--- config.mk ---
export PLATFORM = ihp-sg13g2
export DESIGN_NAME = add16u_err_monitor
export DESIGN_NICKNAME = d
export VERILOG_FILES = /design/src/rtl/add16u_eval_pkg.sv /design/src/rtl/add16u_err_calc.sv /design/src/rtl/add16u_err_monitor.sv
export SDC_FILE = /design/constraint.sdc
export NUM_CORES = 2
export LEC_CHECK = 0
export ABC_AREA = 1
export BUFFER_PORTS_ARGS = -buffer_cell sg13g2_buf_2
export CORE_MARGIN = 22
export CORE_UTILIZATION = 43
export DETAILED_ROUTE_END_ITERATION = 6
export GPL_ROUTABILITY_DRIVEN = 0
export MAX_ROUTING_LAYER = Metal4
export SLEW_MARGIN = 20
export SYNTH_ARGS = -nofsm -noshare
export SYNTH_HDL_FRONTEND = slang
export SYNTH_HIERARCHICAL = 1
export SYNTH_SLANG_ARGS = --single-unit
--- constraint.sdc ---
create_clock -name clk -period 8.6 [get_ports clk]
set_input_delay 1.72 -clock clk [delete_from_list [all_inputs] [get_ports clk]]
set_output_delay 1.72 -clock clk [all_outputs]
set_load 0.05 [all_outputs]
--- src/rtl/add16u_eval_pkg.sv ---
// Shared types and helpers for the 16-bit approximate-adder error monitors.
// Holds the run-control states, accumulator widths, stage-1 payload and saturating add.
package add16u_eval_pkg;

    localparam int W     = 16;
    localparam int CNT_W = 32;
    localparam int SUM_W = 48;
    localparam int SQ_W  = 80;

    typedef enum logic [1:0] {
        IDLE  = 2'd0,
        RUN   = 2'd1,
        DRAIN = 2'd2,
        DONE  = 2'd3
    } state_t;

    typedef struct packed {
        logic         valid;
        logic [W:0]   abs_err;
        logic [W-1:0] a;
        logic [W-1:0] b;
    } s1_t;

    // Adds inc to acc and clamps the result to the all-ones value of a width-bit field.
    function automatic logic [SQ_W-1:0] sat_add(
        input logic [SQ_W-1:0] acc,
        input logic [SQ_W-1:0] inc,
        input int unsigned     width
    );
        logic [SQ_W:0] sum;
        logic [SQ_W:0] limit;
        sum   = {1'b0, acc} + {1'b0, inc};
        limit = ((SQ_W+1)'(1) << width) - (SQ_W+1)'(1);
        return (sum > limit) ? limit[SQ_W-1:0] : sum[SQ_W-1:0];
    endfunction

endpackage

--- src/rtl/add16u_err_calc.sv ---
// Combinational exact-sum and absolute-error calculation for one operand/result triple.
// Width is a parameter so the same block serves monitors for other adder widths.
module add16u_err_calc
    import add16u_eval_pkg::*;
#(
    parameter int CW = W
) (
    input  logic [CW-1:0] a,
    input  logic [CW-1:0] b,
    input  logic [CW:0]   approx,
    output logic [CW:0]   abs_err
);

    logic [CW:0]          exact;
    logic signed [CW+1:0] diff;

    assign exact = {1'b0, a} + {1'b0, b};
    assign diff  = $signed({1'b0, exact}) - $signed({1'b0, approx});

    // The largest magnitude, 2^(CW+1)-1, still fits in CW+1 bits after negation.
    assign abs_err = diff[CW+1] ? (CW+1)'(-diff) : diff[CW:0];

endmodule

--- src/rtl/add16u_err_monitor.sv ---
// Error-statistics monitor for a 16-bit approximate adder: two-stage pipeline that
// accumulates MAE/WCE/MSE/EP numerators over a programmed run of samples.
module add16u_err_monitor
    import add16u_eval_pkg::*;
(
    input  logic             clk,
    input  logic             rst,
    input  logic             start,
    input  logic [CNT_W-1:0] run_len,
    input  logic             in_valid,
    output logic             in_ready,
    input  logic [W-1:0]     in_a,
    input  logic [W-1:0]     in_b,
    input  logic [W:0]       in_approx,
    output logic             busy,
    output logic             done,
    output logic [CNT_W-1:0] sample_cnt,
    output logic [CNT_W-1:0] err_cnt,
    output logic [SUM_W-1:0] sum_abs_err,
    output logic [SQ_W-1:0]  sum_sq_err,
    output logic [W:0]       max_abs_err,
    output logic [W-1:0]     wc_a,
    output logic [W-1:0]     wc_b,
    output state_t           dbg_state
);

    // Handshake: a triple transfers on a rising edge where in_valid and in_ready are both
    // high. in_ready depends only on registered state, never on in_valid; a source holds
    // its triple stable until it transfers.

    state_t           state_q, state_d;
    logic [CNT_W-1:0] len_q;
    logic [CNT_W-1:0] acc_cnt;
    s1_t              s1_q;
    logic [W:0]       abs_err;
    logic [2*W+1:0]   sq;
    logic             xfer;
    logic             start_ok;

    add16u_err_calc #(.CW(W)) u_calc (
        .a       (in_a),
        .b       (in_b),
        .approx  (in_approx),
        .abs_err (abs_err)
    );

    assign in_ready  = (state_q == RUN) && (acc_cnt < len_q);
    assign xfer      = in_valid && in_ready;
    assign start_ok  = start && ((state_q == IDLE) || (state_q == DONE));
    assign busy      = (state_q == RUN) || (state_q == DRAIN);
    assign done      = (state_q == DONE);
    assign dbg_state = state_q;
    assign sq        = (2*W+2)'(s1_q.abs_err) * (2*W+2)'(s1_q.abs_err);

    always_comb begin
        state_d = state_q;
        case (state_q)
            IDLE, DONE: begin
                if (start) begin
                    state_d = (run_len == '0) ? DRAIN : RUN;
                end
            end
            RUN: begin
                if (xfer && (acc_cnt == len_q - CNT_W'(1))) begin
                    state_d = DRAIN;
                end
            end
            // Stage 2 retires on the same edge stage 1 empties, so an empty stage 1
            // means the last update has already landed in the statistics.
            DRAIN: begin
                if (!s1_q.valid) begin
                    state_d = DONE;
                end
            end
            default: state_d = IDLE;
        endcase
    end

    always_ff @(posedge clk) begin
        if (rst) begin
            state_q     <= IDLE;
            len_q       <= '0;
            acc_cnt     <= '0;
            s1_q        <= '0;
            sample_cnt  <= '0;
            err_cnt     <= '0;
            sum_abs_err <= '0;
            sum_sq_err  <= '0;
            max_abs_err <= '0;
            wc_a        <= '0;
            wc_b        <= '0;
        end else begin
            state_q <= state_d;
            if (start_ok) begin
                len_q       <= run_len;
                acc_cnt     <= '0;
                s1_q        <= '0;
                sample_cnt  <= '0;
                err_cnt     <= '0;
                sum_abs_err <= '0;
                sum_sq_err  <= '0;
                max_abs_err <= '0;
                wc_a        <= '0;
                wc_b        <= '0;
            end else begin
                if (xfer) begin
                    acc_cnt      <= acc_cnt + CNT_W'(1);
                    s1_q.valid   <= 1'b1;
                    s1_q.abs_err <= abs_err;
                    s1_q.a       <= in_a;
                    s1_q.b       <= in_b;
                end else begin
                    s1_q.valid <= 1'b0;
                end
                if (s1_q.valid) begin
                    sample_cnt  <= sample_cnt + CNT_W'(1);
                    err_cnt     <= err_cnt + CNT_W'(s1_q.abs_err != '0);
                    sum_abs_err <= SUM_W'(sat_add(SQ_W'(sum_abs_err), SQ_W'(s1_q.abs_err), SUM_W));
                    sum_sq_err  <= sat_add(sum_sq_err, SQ_W'(sq), SQ_W);
                    // Strictly greater: on a tie the earlier sample stays the worst case.
                    if (s1_q.abs_err > max_abs_err) begin
                        max_abs_err <= s1_q.abs_err;
                        wc_a        <= s1_q.a;
                        wc_b        <= s1_q.b;
                    end
                end
            end
        end
    end

endmodule
--- ihp-sg13g2_excerpts/config.mk ---
# Excerpt of ihp-sg13g2/config.mk
# A value set with ?= is a default, which the design's own settings replace.
export DONT_USE_CELLS += \
sg13g2_lgcp_1 \
sg13g2_sighold \
sg13g2_slgcp_1 \
sg13g2_dfrbp_2
export CORE_MARGIN ?= 17.5
export PLACE_DENSITY ?= 0.65
export MIN_ROUTING_LAYER    ?= Metal2
export MAX_ROUTING_LAYER    ?= Metal5
--- ihp-sg13g2_excerpts/tech.lef ---
# Excerpt of ihp-sg13g2/lef/sg13g2_tech.lef
LAYER Metal2
  TYPE ROUTING ;
  DIRECTION VERTICAL ;
  PITCH 0.48 ;
  WIDTH 0.20 ;
END Metal2
LAYER Metal3
  TYPE ROUTING ;
  DIRECTION HORIZONTAL ;
  PITCH 0.42 ;
  WIDTH 0.20 ;
END Metal3
LAYER Metal4
  TYPE ROUTING ;
  DIRECTION VERTICAL ;
  PITCH 0.48 ;
  WIDTH 0.20 ;
END Metal4
LAYER Metal5
  TYPE ROUTING ;
  DIRECTION HORIZONTAL ;
  PITCH 0.42 ;
  WIDTH 0.20 ;
END Metal5
# Excerpt of ihp-sg13g2/lef/sg13g2_stdcell.lef
SITE CoreSite
  CLASS CORE ;
  SIZE 0.48 BY 3.78 ;
END CoreSite
--- ihp-sg13g2_excerpts/setRC.tcl ---
# Excerpt of ihp-sg13g2/setRC.tcl
# kohm/um and pF/um, for estimates until the routed wires are extracted.
set_layer_rc -layer Metal2 -resistance 2.53519E-03 -capacitance 1.69121E-04
set_layer_rc -layer Metal3 -resistance 1.54329E-03 -capacitance 1.82832E-04
set_layer_rc -layer Metal4 -resistance 6.31424E-04 -capacitance 1.66454E-04
set_layer_rc -layer Metal5 -resistance 6.84051E-04 -capacitance 8.57431E-05
set_wire_rc -signal -resistance 2.07259E-03 -capacitance 1.73072E-04
set_wire_rc -clock -resistance 2.48603E-03 -capacitance 1.44812E-04
--- ihp-sg13g2_excerpts/cells.lib ---
/* Parts of the Liberty data used for synthesis and timing (excerpt, values as in the source). It
   holds, for a selection of cell families, the type with the most instances after synthesis. Some
   cells of the worst setup path after synthesis are included. Some of that path's arcs have their
   delay table, in full. Everything else is left out. */
/* ihp-sg13g2/lib/sg13g2_stdcell_typ_1p20V_25C.lib */
library (sg13g2_stdcell_typ_1p20V_25C) {
  delay_model : table_lookup;
  capacitive_load_unit (1,pf);
  leakage_power_unit : "1pW";
  time_unit : "1ns";
  voltage_unit : "1V";
  input_threshold_pct_fall : 50;
  input_threshold_pct_rise : 50;
  nom_temperature : 25;
  nom_voltage : 1.2;
  output_threshold_pct_fall : 50;
  output_threshold_pct_rise : 50;
  slew_lower_threshold_pct_fall : 20;
  slew_lower_threshold_pct_rise : 20;
  slew_upper_threshold_pct_fall : 80;
  slew_upper_threshold_pct_rise : 80;
  operating_conditions (sg13g2_stdcell_typ_1p20V_25C) {
    process : 1;
    temperature : 25;
    voltage : 1.2;
  }
  lu_table_template (TIMING_DELAY_7x7ds1) {
    variable_1 : input_net_transition;
    variable_2 : total_output_net_capacitance;
  }
  cell (sg13g2_inv_1) {
    area : 5.4432;
    cell_leakage_power : 63.0032;
    pin (Y) {
      direction : "output";
      function : "!(A)";
      timing () {
        related_pin : "A";
        timing_sense : negative_unate;
        timing_type : combinational;
        cell_rise (TIMING_DELAY_7x7ds1) {
          index_1 ("0.0186, 0.0966, 0.174, 0.3294, 0.6408, 1.263, 2.5074");
          index_2 ("0.001, 0.0234, 0.039, 0.0648, 0.108, 0.18, 0.3");
          values ( \
            "0.0205647, 0.0848969, 0.128137, 0.199515, 0.318905, 0.518173, 0.849492", \
            "0.0398334, 0.127379, 0.172342, 0.243951, 0.363448, 0.563548, 0.894211", \
            "0.0494593, 0.16103, 0.211237, 0.285953, 0.405855, 0.604919, 0.93662", \
            "0.06145, 0.213087, 0.276414, 0.363301, 0.491278, 0.693125, 1.02497", \
            "0.0755205, 0.288689, 0.374069, 0.487653, 0.64212, 0.86334, 1.20383", \
            "0.0904964, 0.386189, 0.508826, 0.663145, 0.869187, 1.1435, 1.52963", \
            "0.103076, 0.507299, 0.680755, 0.904929, 1.19043, 1.56201, 2.05537" \
          );
        }
      }
    }
    pin (A) {
      direction : "input";
      capacitance : 0.00286745;
    }
  }
  cell (sg13g2_nand2_1) {
    area : 7.2576;
    cell_leakage_power : 81.2456;
    pin (Y) {
      direction : "output";
      function : "!(A*B)";
      timing () {
        related_pin : "B";
        timing_sense : negative_unate;
        timing_type : combinational;
        cell_rise (TIMING_DELAY_7x7ds1) {
          index_1 ("0.0186, 0.0966, 0.174, 0.3294, 0.6408, 1.263, 2.5074");
          index_2 ("0.001, 0.0234, 0.039, 0.0648, 0.108, 0.18, 0.3");
          values ( \
            "0.0264791, 0.090237, 0.133536, 0.204924, 0.324401, 0.523744, 0.855106", \
            "0.0522366, 0.133473, 0.178013, 0.249646, 0.36911, 0.568743, 0.899858", \
            "0.0659379, 0.1681, 0.217453, 0.29175, 0.411651, 0.610547, 0.942475", \
            "0.0840519, 0.222351, 0.284003, 0.369849, 0.497313, 0.699015, 1.03054", \
            "0.106256, 0.301444, 0.384298, 0.495999, 0.649235, 0.869541, 1.20945", \
            "0.131124, 0.403961, 0.522651, 0.673976, 0.877915, 1.15026, 1.53505", \
            "0.154918, 0.530652, 0.699457, 0.919187, 1.20134, 1.57142, 2.06205" \
          );
        }
      }
    }
    pin (A) {
      direction : "input";
      capacitance : 0.00288593;
    }
    pin (B) {
      direction : "input";
      capacitance : 0.00297812;
    }
  }
  cell (sg13g2_nor2_1) {
    area : 7.2576;
    cell_leakage_power : 82.9235;
    pin (Y) {
      direction : "output";
      function : "!(A+B)";
    }
    pin (A) {
      direction : "input";
      capacitance : 0.00304068;
    }
    pin (B) {
      direction : "input";
      capacitance : 0.00291906;
    }
  }
}
* After elaboration in Yosys (flattened, before gate mapping)
Index checks and enable logic that the tools add are counted.
Widths: inputs -> output; s select.
** Cells by class
- Add/subtract/negate cells :: 9
- $mul :: 1
- $lt $le $gt $ge :: 4
- Eq/ne operators :: 7
- Mux-type cells :: 9
- Reduce and logical (&&, ||, !) cells :: 13
** Operators by type and width (number)
- $add 80x34->81 :: 1
- $gt 81x80->1 const B :: 1
- $mux 80 :: 1
- $add 32x1->32 const B :: 2
- $add 48x17->49 :: 1
- $gt 49x48->1 const B :: 1
- $mux 48 :: 1
- $mul 17x17->34 :: 1
- $add 32x1->32 :: 1
- $eq 32x32->1 :: 1
- $logic_not 32->1 :: 1
- $lt 32x32->1 :: 1
- $sub 32x1->32 const B :: 1
- $sub 17x17->18 :: 1
- $add 16x16->17 :: 1
- $gt 17x17->1 :: 1
- $mux 17 :: 1
- $neg 17->17 :: 1
- $reduce_bool 17->1 :: 1
- $mux 2 :: 4
- $pmux 2 s3 :: 1
- $eq 2x2->1 const B :: 2
- $logic_and 1x1->1 :: 4
- $ne 2x2->1 const B :: 2
- other kinds (8) :: 10
** Storage, ports and cells
- Bits in registers :: 357
- Bits of input ports :: 85
- Output and inout port bits :: 246
- Logic and storage cells :: 57

* Longest topological paths before layout
- Depth after elaboration :: 6
- Mapped depth :: 69
- Depth with buffers taken out :: 68

* By module
Netlist, hierarchy kept.
** Modules (own cells, without submodules)
- add16u_err_monitor :: times used 1, cells each 4032, area an instance 52096.8 um^2, sequential area each 17489.0 um^2
- add16u_err_calc :: times used 1, cells each 258, area an instance 2471.2 um^2, sequential area each 0.0 um^2

* Worst setup path after synthesis
Ideal clock, no wire load.
- Kind :: register to register
- Start point :: register s1_q[36] (netlist name)
- End point :: register sum_sq_err[48]
- Library setup time :: 0.123 ns
- Arrival :: 3.783 ns
- Required time :: 8.477 ns
- Path slack :: 4.694 ns
- Cell stages (with the launch flop) :: 48
- Path buffers :: 7
- Period minus slack after synthesis :: 3.906 ns
- Cell sequence :: dfrbpq_1 buf_8 buf_16 nand2_2 buf_8 inv_1 nand2_1 nand2_1 xnor2_1 xnor2_1 nand2b_1 nand3_1 buf_2 nand2b_1 xnor2_1 xor2_1 xnor2_1 xnor2_1 [... 12 more ...] a21oi_2 nand3_1 nand2_2 nand3_1 nand2_2 nand2_2 nand2_2 nand2_2 a21oi_2 nand2_2 nor2b_2 buf_8 nand2_2 nor2_2 inv_4 buf_16 buf_16 a21oi_1
** Between the ends
- Word-level cells in the longest chain between the ends :: 4
** Ends and longest elaborated chain
- start: declaration :: RTL line add16u_err_monitor.sv:34 : s1_t s1_q;
- $mul 17x17->34 * :: RTL line add16u_err_monitor.sv:53 : assign sq = (2*W+2)'(s1_q.abs_err) * (2*W+2)'(s1_q.abs_err);
- $add 80x34->81 * :: RTL line add16u_eval_pkg.sv:32 : sum = {1'b0, acc} + {1'b0, inc};
- $gt 81x80->1 :: RTL line add16u_eval_pkg.sv:34 : return (sum > limit) ? limit[SQ_W-1:0] : sum[SQ_W-1:0];
- $mux 80 * :: RTL line add16u_eval_pkg.sv:34
- end signal: assignment :: RTL line add16u_err_monitor.sv:119 : sum_sq_err <= sat_add(sum_sq_err, SQ_W'(sq), SQ_W);
- end: declaration :: RTL line add16u_err_monitor.sv:20 : output logic [SQ_W-1:0] sum_sq_err,
Every way passes the cells marked *; elsewhere a longest branch is shown, timed or not.
A chain may end at the register's enable or synchronous reset.

* Worst setup path after layout
- Start point :: register s1_q[36] (netlist name)
- End point :: register sum_sq_err[70]
Same word-level chain as after synthesis.

* The excerpt's cells in the synthesized netlist
** Instances and area
- inv_1 :: number 565, area 3075.4 um^2
- nand2_1 :: number 511, area 3708.6 um^2
- nor2_1 :: number 449, area 3258.7 um^2
- types not in the excerpt (37) :: number 2765, area 44525.3 um^2
- total :: number 4290, area 54568.0 um^2

* Slew, load and delay along the worst setup path after synthesis
Ideal clock, no wire load.
** Launch
- Kind :: register to register
- Launch clock arrival :: 0.0000 ns
** Arcs
- dfrbpq_1 :: arc CLK to Q, transitions rise to rise, slew at the input 0.0000 ns, load capacitance 0.0087 pF, arc delay 0.1698 ns
- buf_8 :: arc A to X, transitions rise to rise, slew at the input 0.0467 ns, load capacitance 0.0288 pF, arc delay 0.0804 ns
- buf_16 :: arc A to X, transitions rise to rise, slew at the input 0.0290 ns, load capacitance 0.0413 pF, arc delay 0.0690 ns
- nand2_2 :: arc B to Y, transitions rise to fall, slew at the input 0.0247 ns, load capacitance 0.0084 pF, arc delay 0.0517 ns
- buf_8 :: arc A to X, transitions fall to fall, slew at the input 0.0396 ns, load capacitance 0.0272 pF, arc delay 0.0823 ns
- inv_1 :: arc A to Y, transitions fall to rise, slew at the input 0.0264 ns, load capacitance 0.0187 pF, arc delay 0.0753 ns
- nand2_1 :: arc B to Y, transitions rise to fall, slew at the input 0.0836 ns, load capacitance 0.0057 pF, arc delay 0.0771 ns
- nand2_1 :: arc B to Y, transitions fall to rise, slew at the input 0.0508 ns, load capacitance 0.0102 pF, arc delay 0.0663 ns
- xnor2_1 :: arc B to Y, transitions rise to rise, slew at the input 0.0606 ns, load capacitance 0.0081 pF, arc delay 0.1069 ns
- xnor2_1 :: arc B to Y, transitions rise to rise, slew at the input 0.1047 ns, load capacitance 0.0082 pF, arc delay 0.1245 ns
- nand2b_1 :: arc A_N to Y, transitions rise to rise, slew at the input 0.1081 ns, load capacitance 0.0059 pF, arc delay 0.1030 ns
- nand3_1 :: arc A to Y, transitions rise to fall, slew at the input 0.0449 ns, load capacitance 0.0026 pF, arc delay 0.0624 ns
- [... 24 more ...]
- nand2_2 :: arc A to Y, transitions fall to rise, slew at the input 0.0341 ns, load capacitance 0.0108 pF, arc delay 0.0393 ns
- nand2_2 :: arc A to Y, transitions rise to fall, slew at the input 0.0430 ns, load capacitance 0.0087 pF, arc delay 0.0523 ns
- a21oi_2 :: arc A1 to Y, transitions fall to rise, slew at the input 0.0430 ns, load capacitance 0.0137 pF, arc delay 0.0888 ns
- nand2_2 :: arc A to Y, transitions rise to fall, slew at the input 0.0860 ns, load capacitance 0.0134 pF, arc delay 0.0779 ns
- nor2b_2 :: arc A to Y, transitions fall to rise, slew at the input 0.0647 ns, load capacitance 0.0087 pF, arc delay 0.0673 ns
- buf_8 :: arc A to X, transitions rise to rise, slew at the input 0.0616 ns, load capacitance 0.0219 pF, arc delay 0.0849 ns
- nand2_2 :: arc A to Y, transitions rise to fall, slew at the input 0.0264 ns, load capacitance 0.0145 pF, arc delay 0.0600 ns
- nor2_2 :: arc B to Y, transitions fall to rise, slew at the input 0.0679 ns, load capacitance 0.0260 pF, arc delay 0.1286 ns
- inv_4 :: arc A to Y, transitions rise to fall, slew at the input 0.1277 ns, load capacitance 0.0225 pF, arc delay 0.0575 ns
- buf_16 :: arc A to X, transitions fall to fall, slew at the input 0.0409 ns, load capacitance 0.0577 pF, arc delay 0.0838 ns
- buf_16 :: arc A to X, transitions fall to fall, slew at the input 0.0274 ns, load capacitance 0.0530 pF, arc delay 0.0766 ns
- a21oi_1 :: arc A1 to Y, transitions fall to rise, slew at the input 0.0261 ns, load capacitance 0.0014 pF, arc delay 0.0518 ns
** At the end point
- Arrival :: 3.7828 ns
- Required time :: 8.4768 ns
- Path slack :: 4.6940 ns

==> out/summary.txt <==
outcome = complete, no violations
TritonRoute pass-1 iters = 5
Synth top area share = 32.0%
max-fanout violation count = 0
All-Layer GR Usage = 13.9%
clock root cell = buf_16
core area = 0.127 mm²
f_max = 0.188 GHz
dominant cell type by area after synthesis = dfrbpq_1
worst slew pin tran = 0.682 ns
pre-CTS WS = 3.32 ns
Crit-path slowest cell = dfrbpq_1
fill cell count = 7,923
part of the power in combinational logic = 23.6%
largest net degree at the start of global routing = 9
Rows = 94
# diodes = 0
total CTS buffers = 54
share of layout cells above drive strength 1 = 12.3%
die area = 0.160 mm²
register area = 0.0175 mm²
P_sw = 0.00142 W
Seq/Total Area, Yosys = 32.0%
post-layout util = 48.2%
post-DP HPWL = 106 mm
global-route wire length before repair = 190 mm
number of H-tree levels = 3
Final Setup Violations = 0
most common flop cell mapped by yosys = dfrbpq_1
max cap viols = 0
most common cell after layout, fill and taps aside = inv_1
setup slack, reg-to-reg = 3.28 ns
WS Path Type = reg -> reg
Cell Area, Placed = 0.0584 mm²
Largest stage delay, worst path = 0.31 ns
Final WS setup = 3.28 ns
sw frac = 27.2%
crit end category = flop
number of global-route vias before repair = 27,785
Fin. Hold Viols = 0
DRC Markers = 0
Crit Reg-Reg Endpoint = sum_sq_err[70]
# nets final = 5,092
Syn Area/Cell = 12.7 µm²
R2R cell count = 52
hold wc startpoint = s1_q[10]
startpoint types = flop
Post-CTS Hold Buffers = 0
routed vias = 27,998
CP most frequent cell = nand2_2
area of the multi-input gates = 0.0304 mm²
synthesized area = 0.0546 mm²
Synth area leaders = dfrbpq_1 32%, xnor2_1 9.8%, a21oi_1 7.3%
commonest cells after routing, fill and taps aside = 565 x inv_1, 511 x nand2_1, 449 x nor2_1
Clk network pwr share = 28.8%
Die Ht = 400 µm
static leakage = 4310 nW
Final Routed Wirelength = 126 mm
hold depth = 2
Resized Gates After CTS = 0
CTS tree = built
Hold Crit Class = reg -> reg
internal power = 0.00380 W
setup tns final = 0 ns
Setup Buffers After CTS = 0
Tap Count = 0
fin crit share = 61.8%
Clock Path Buffers = 3
total grt overflow = 0
Layout area overhead = 11.7%
clock skew = 0.0174 ns
total power = 0.00523 W
Netlist cell types = 40
Sequential Power Share = 47.6%
data required time of the worst path = 8.76 ns
final instance area = 0.0610 mm²
I/O pins = 331
post-route ant nets = 0
Slew Limit Fails = 0
Initial DRC Count = 1,418
worst skew pair latency = 0.30 ns
FF+latch count, synth = 357
Worst Hold Path EP = s1_q[10]
I/O Buffers = 330
CP Data Arrival Time = 5.48 ns
Starting Density = 43.1%
Via-to-Cell Ratio = 5.59
Cells after Synth = 4,290
worst-path maximum fanout = 8
pwr/cell area = 85.8 mW/mm²
VDD IR max = 0.00305 V
Die X = 400 µm
RSZ-0062 raised after global routing = false
slew margin rel. = 72.8%
clock slew at reported path FFs = 0.03 ns
CTS sink cnt = 357
Syn. warnings = 4
Routed WL per cell = 25.2 µm
source of the worst register-to-register timing path = s1_q[36]
Final min period = 5.32 ns
initial antenna violation count = 0
==> cell usage after synthesis, types with 36 or more instances <==
cell,count
a21oi_1,441
a22oi_1,50
and2_1,46
buf_1,122
dfrbpq_1,357
inv_1,565
inv_2,36
nand2_1,511
nand2_2,102
nand2b_1,80
nand3_1,126
nor2_1,449
nor2b_1,128
nor3_1,147
o21ai_1,276
xnor2_1,370
xor2_1,175
==> worst max-delay path: cells and delay by family (launching register included) <==
kind | cells | cell delay (ns)
AOI/OAI and AO/OA | 4 | 0.41
xor gates and xnor gates | 1 | 0.14
buffers and inverters | 7 | 0.84
DFF | 1 | 0.31
and+or+nand+nor | 40 | 3.45
==> power groups by stage <==
stage	clock network [W]	logic [W]	registers [W]
detailed placement	0	0.00123	0.00251
global placement	0	0.00121	0.00250
global route	0.00158	0.00137	0.00250
finish	0.00150	0.00124	0.00249
CTS	0.00152	0.00123	0.00249
floorplan	0	0.000994	0.00252
==> kinds of logic (layout without fill, tap and decap cells) <==
logic type | after synthesis | count (layout) | synth area share (%)
compound gates | 849 | 849 | 15.0
xor+xnor | 545 | 545 | 14.5
simple gates | 1718 | 1718 | 26.3
other cells | 1 | 357 | 0.0133
flops | 357 | 357 | 32.0
buf+inv | 820 | 1183 | 12.2
==> final cells by class <==
cell class	instances	area share, %
multi-input combinational	3112	49.9
sequential	357	28.7
timing repair buffer	503	6.97
inverter	622	5.90
clock buffer	58	4.28
tie	357	4.25
==> routing by layer <==
metal / vias to the layer above / global-route usage (%) / wire, µm
Metal1: 14997 / - / -
Metal2: 12330 / 23.6 / 63500
Metal3: 671 / 16.9 / 57700
Metal4: 0 / 0.274 / 5060
Metal5: - / - / 0
==> state kept, by name, indices dropped and copies added (netlist names) <==
signal	flops
err_cnt	32
len_q	32
sum_sq_err	80
max_abs_err	17
acc_cnt	32
sample_cnt	32
sum_abs_err	48
dbg_state	2
wc_b	16
wc_a	16
s1_q	50
==> per-stage QoR <==
stage                     std cells  hold WS, ns
after detailed placement       4951        0.277
after CTS                      5009        0.286
after global placement         4951        0.276
after global routing           5009        0.297
final                          5009        0.285
after floorplan                4646        0.267
==> worst max-delay path by stage <==
stage	slack [ns]	from	end
after floorplan	4.69	s1_q[36]	sum_sq_err[48]
after global routing	2.64	s1_q[36]	sum_sq_err[70]
after global placement	3.42	s1_q[36]	sum_sq_err[70]
final	3.28	s1_q[36]	sum_sq_err[70]
after detailed placement	3.32	s1_q[36]	sum_sq_err[70]
after CTS	3.30	s1_q[36]	sum_sq_err[70]
(Power assumes the default switching activity.)
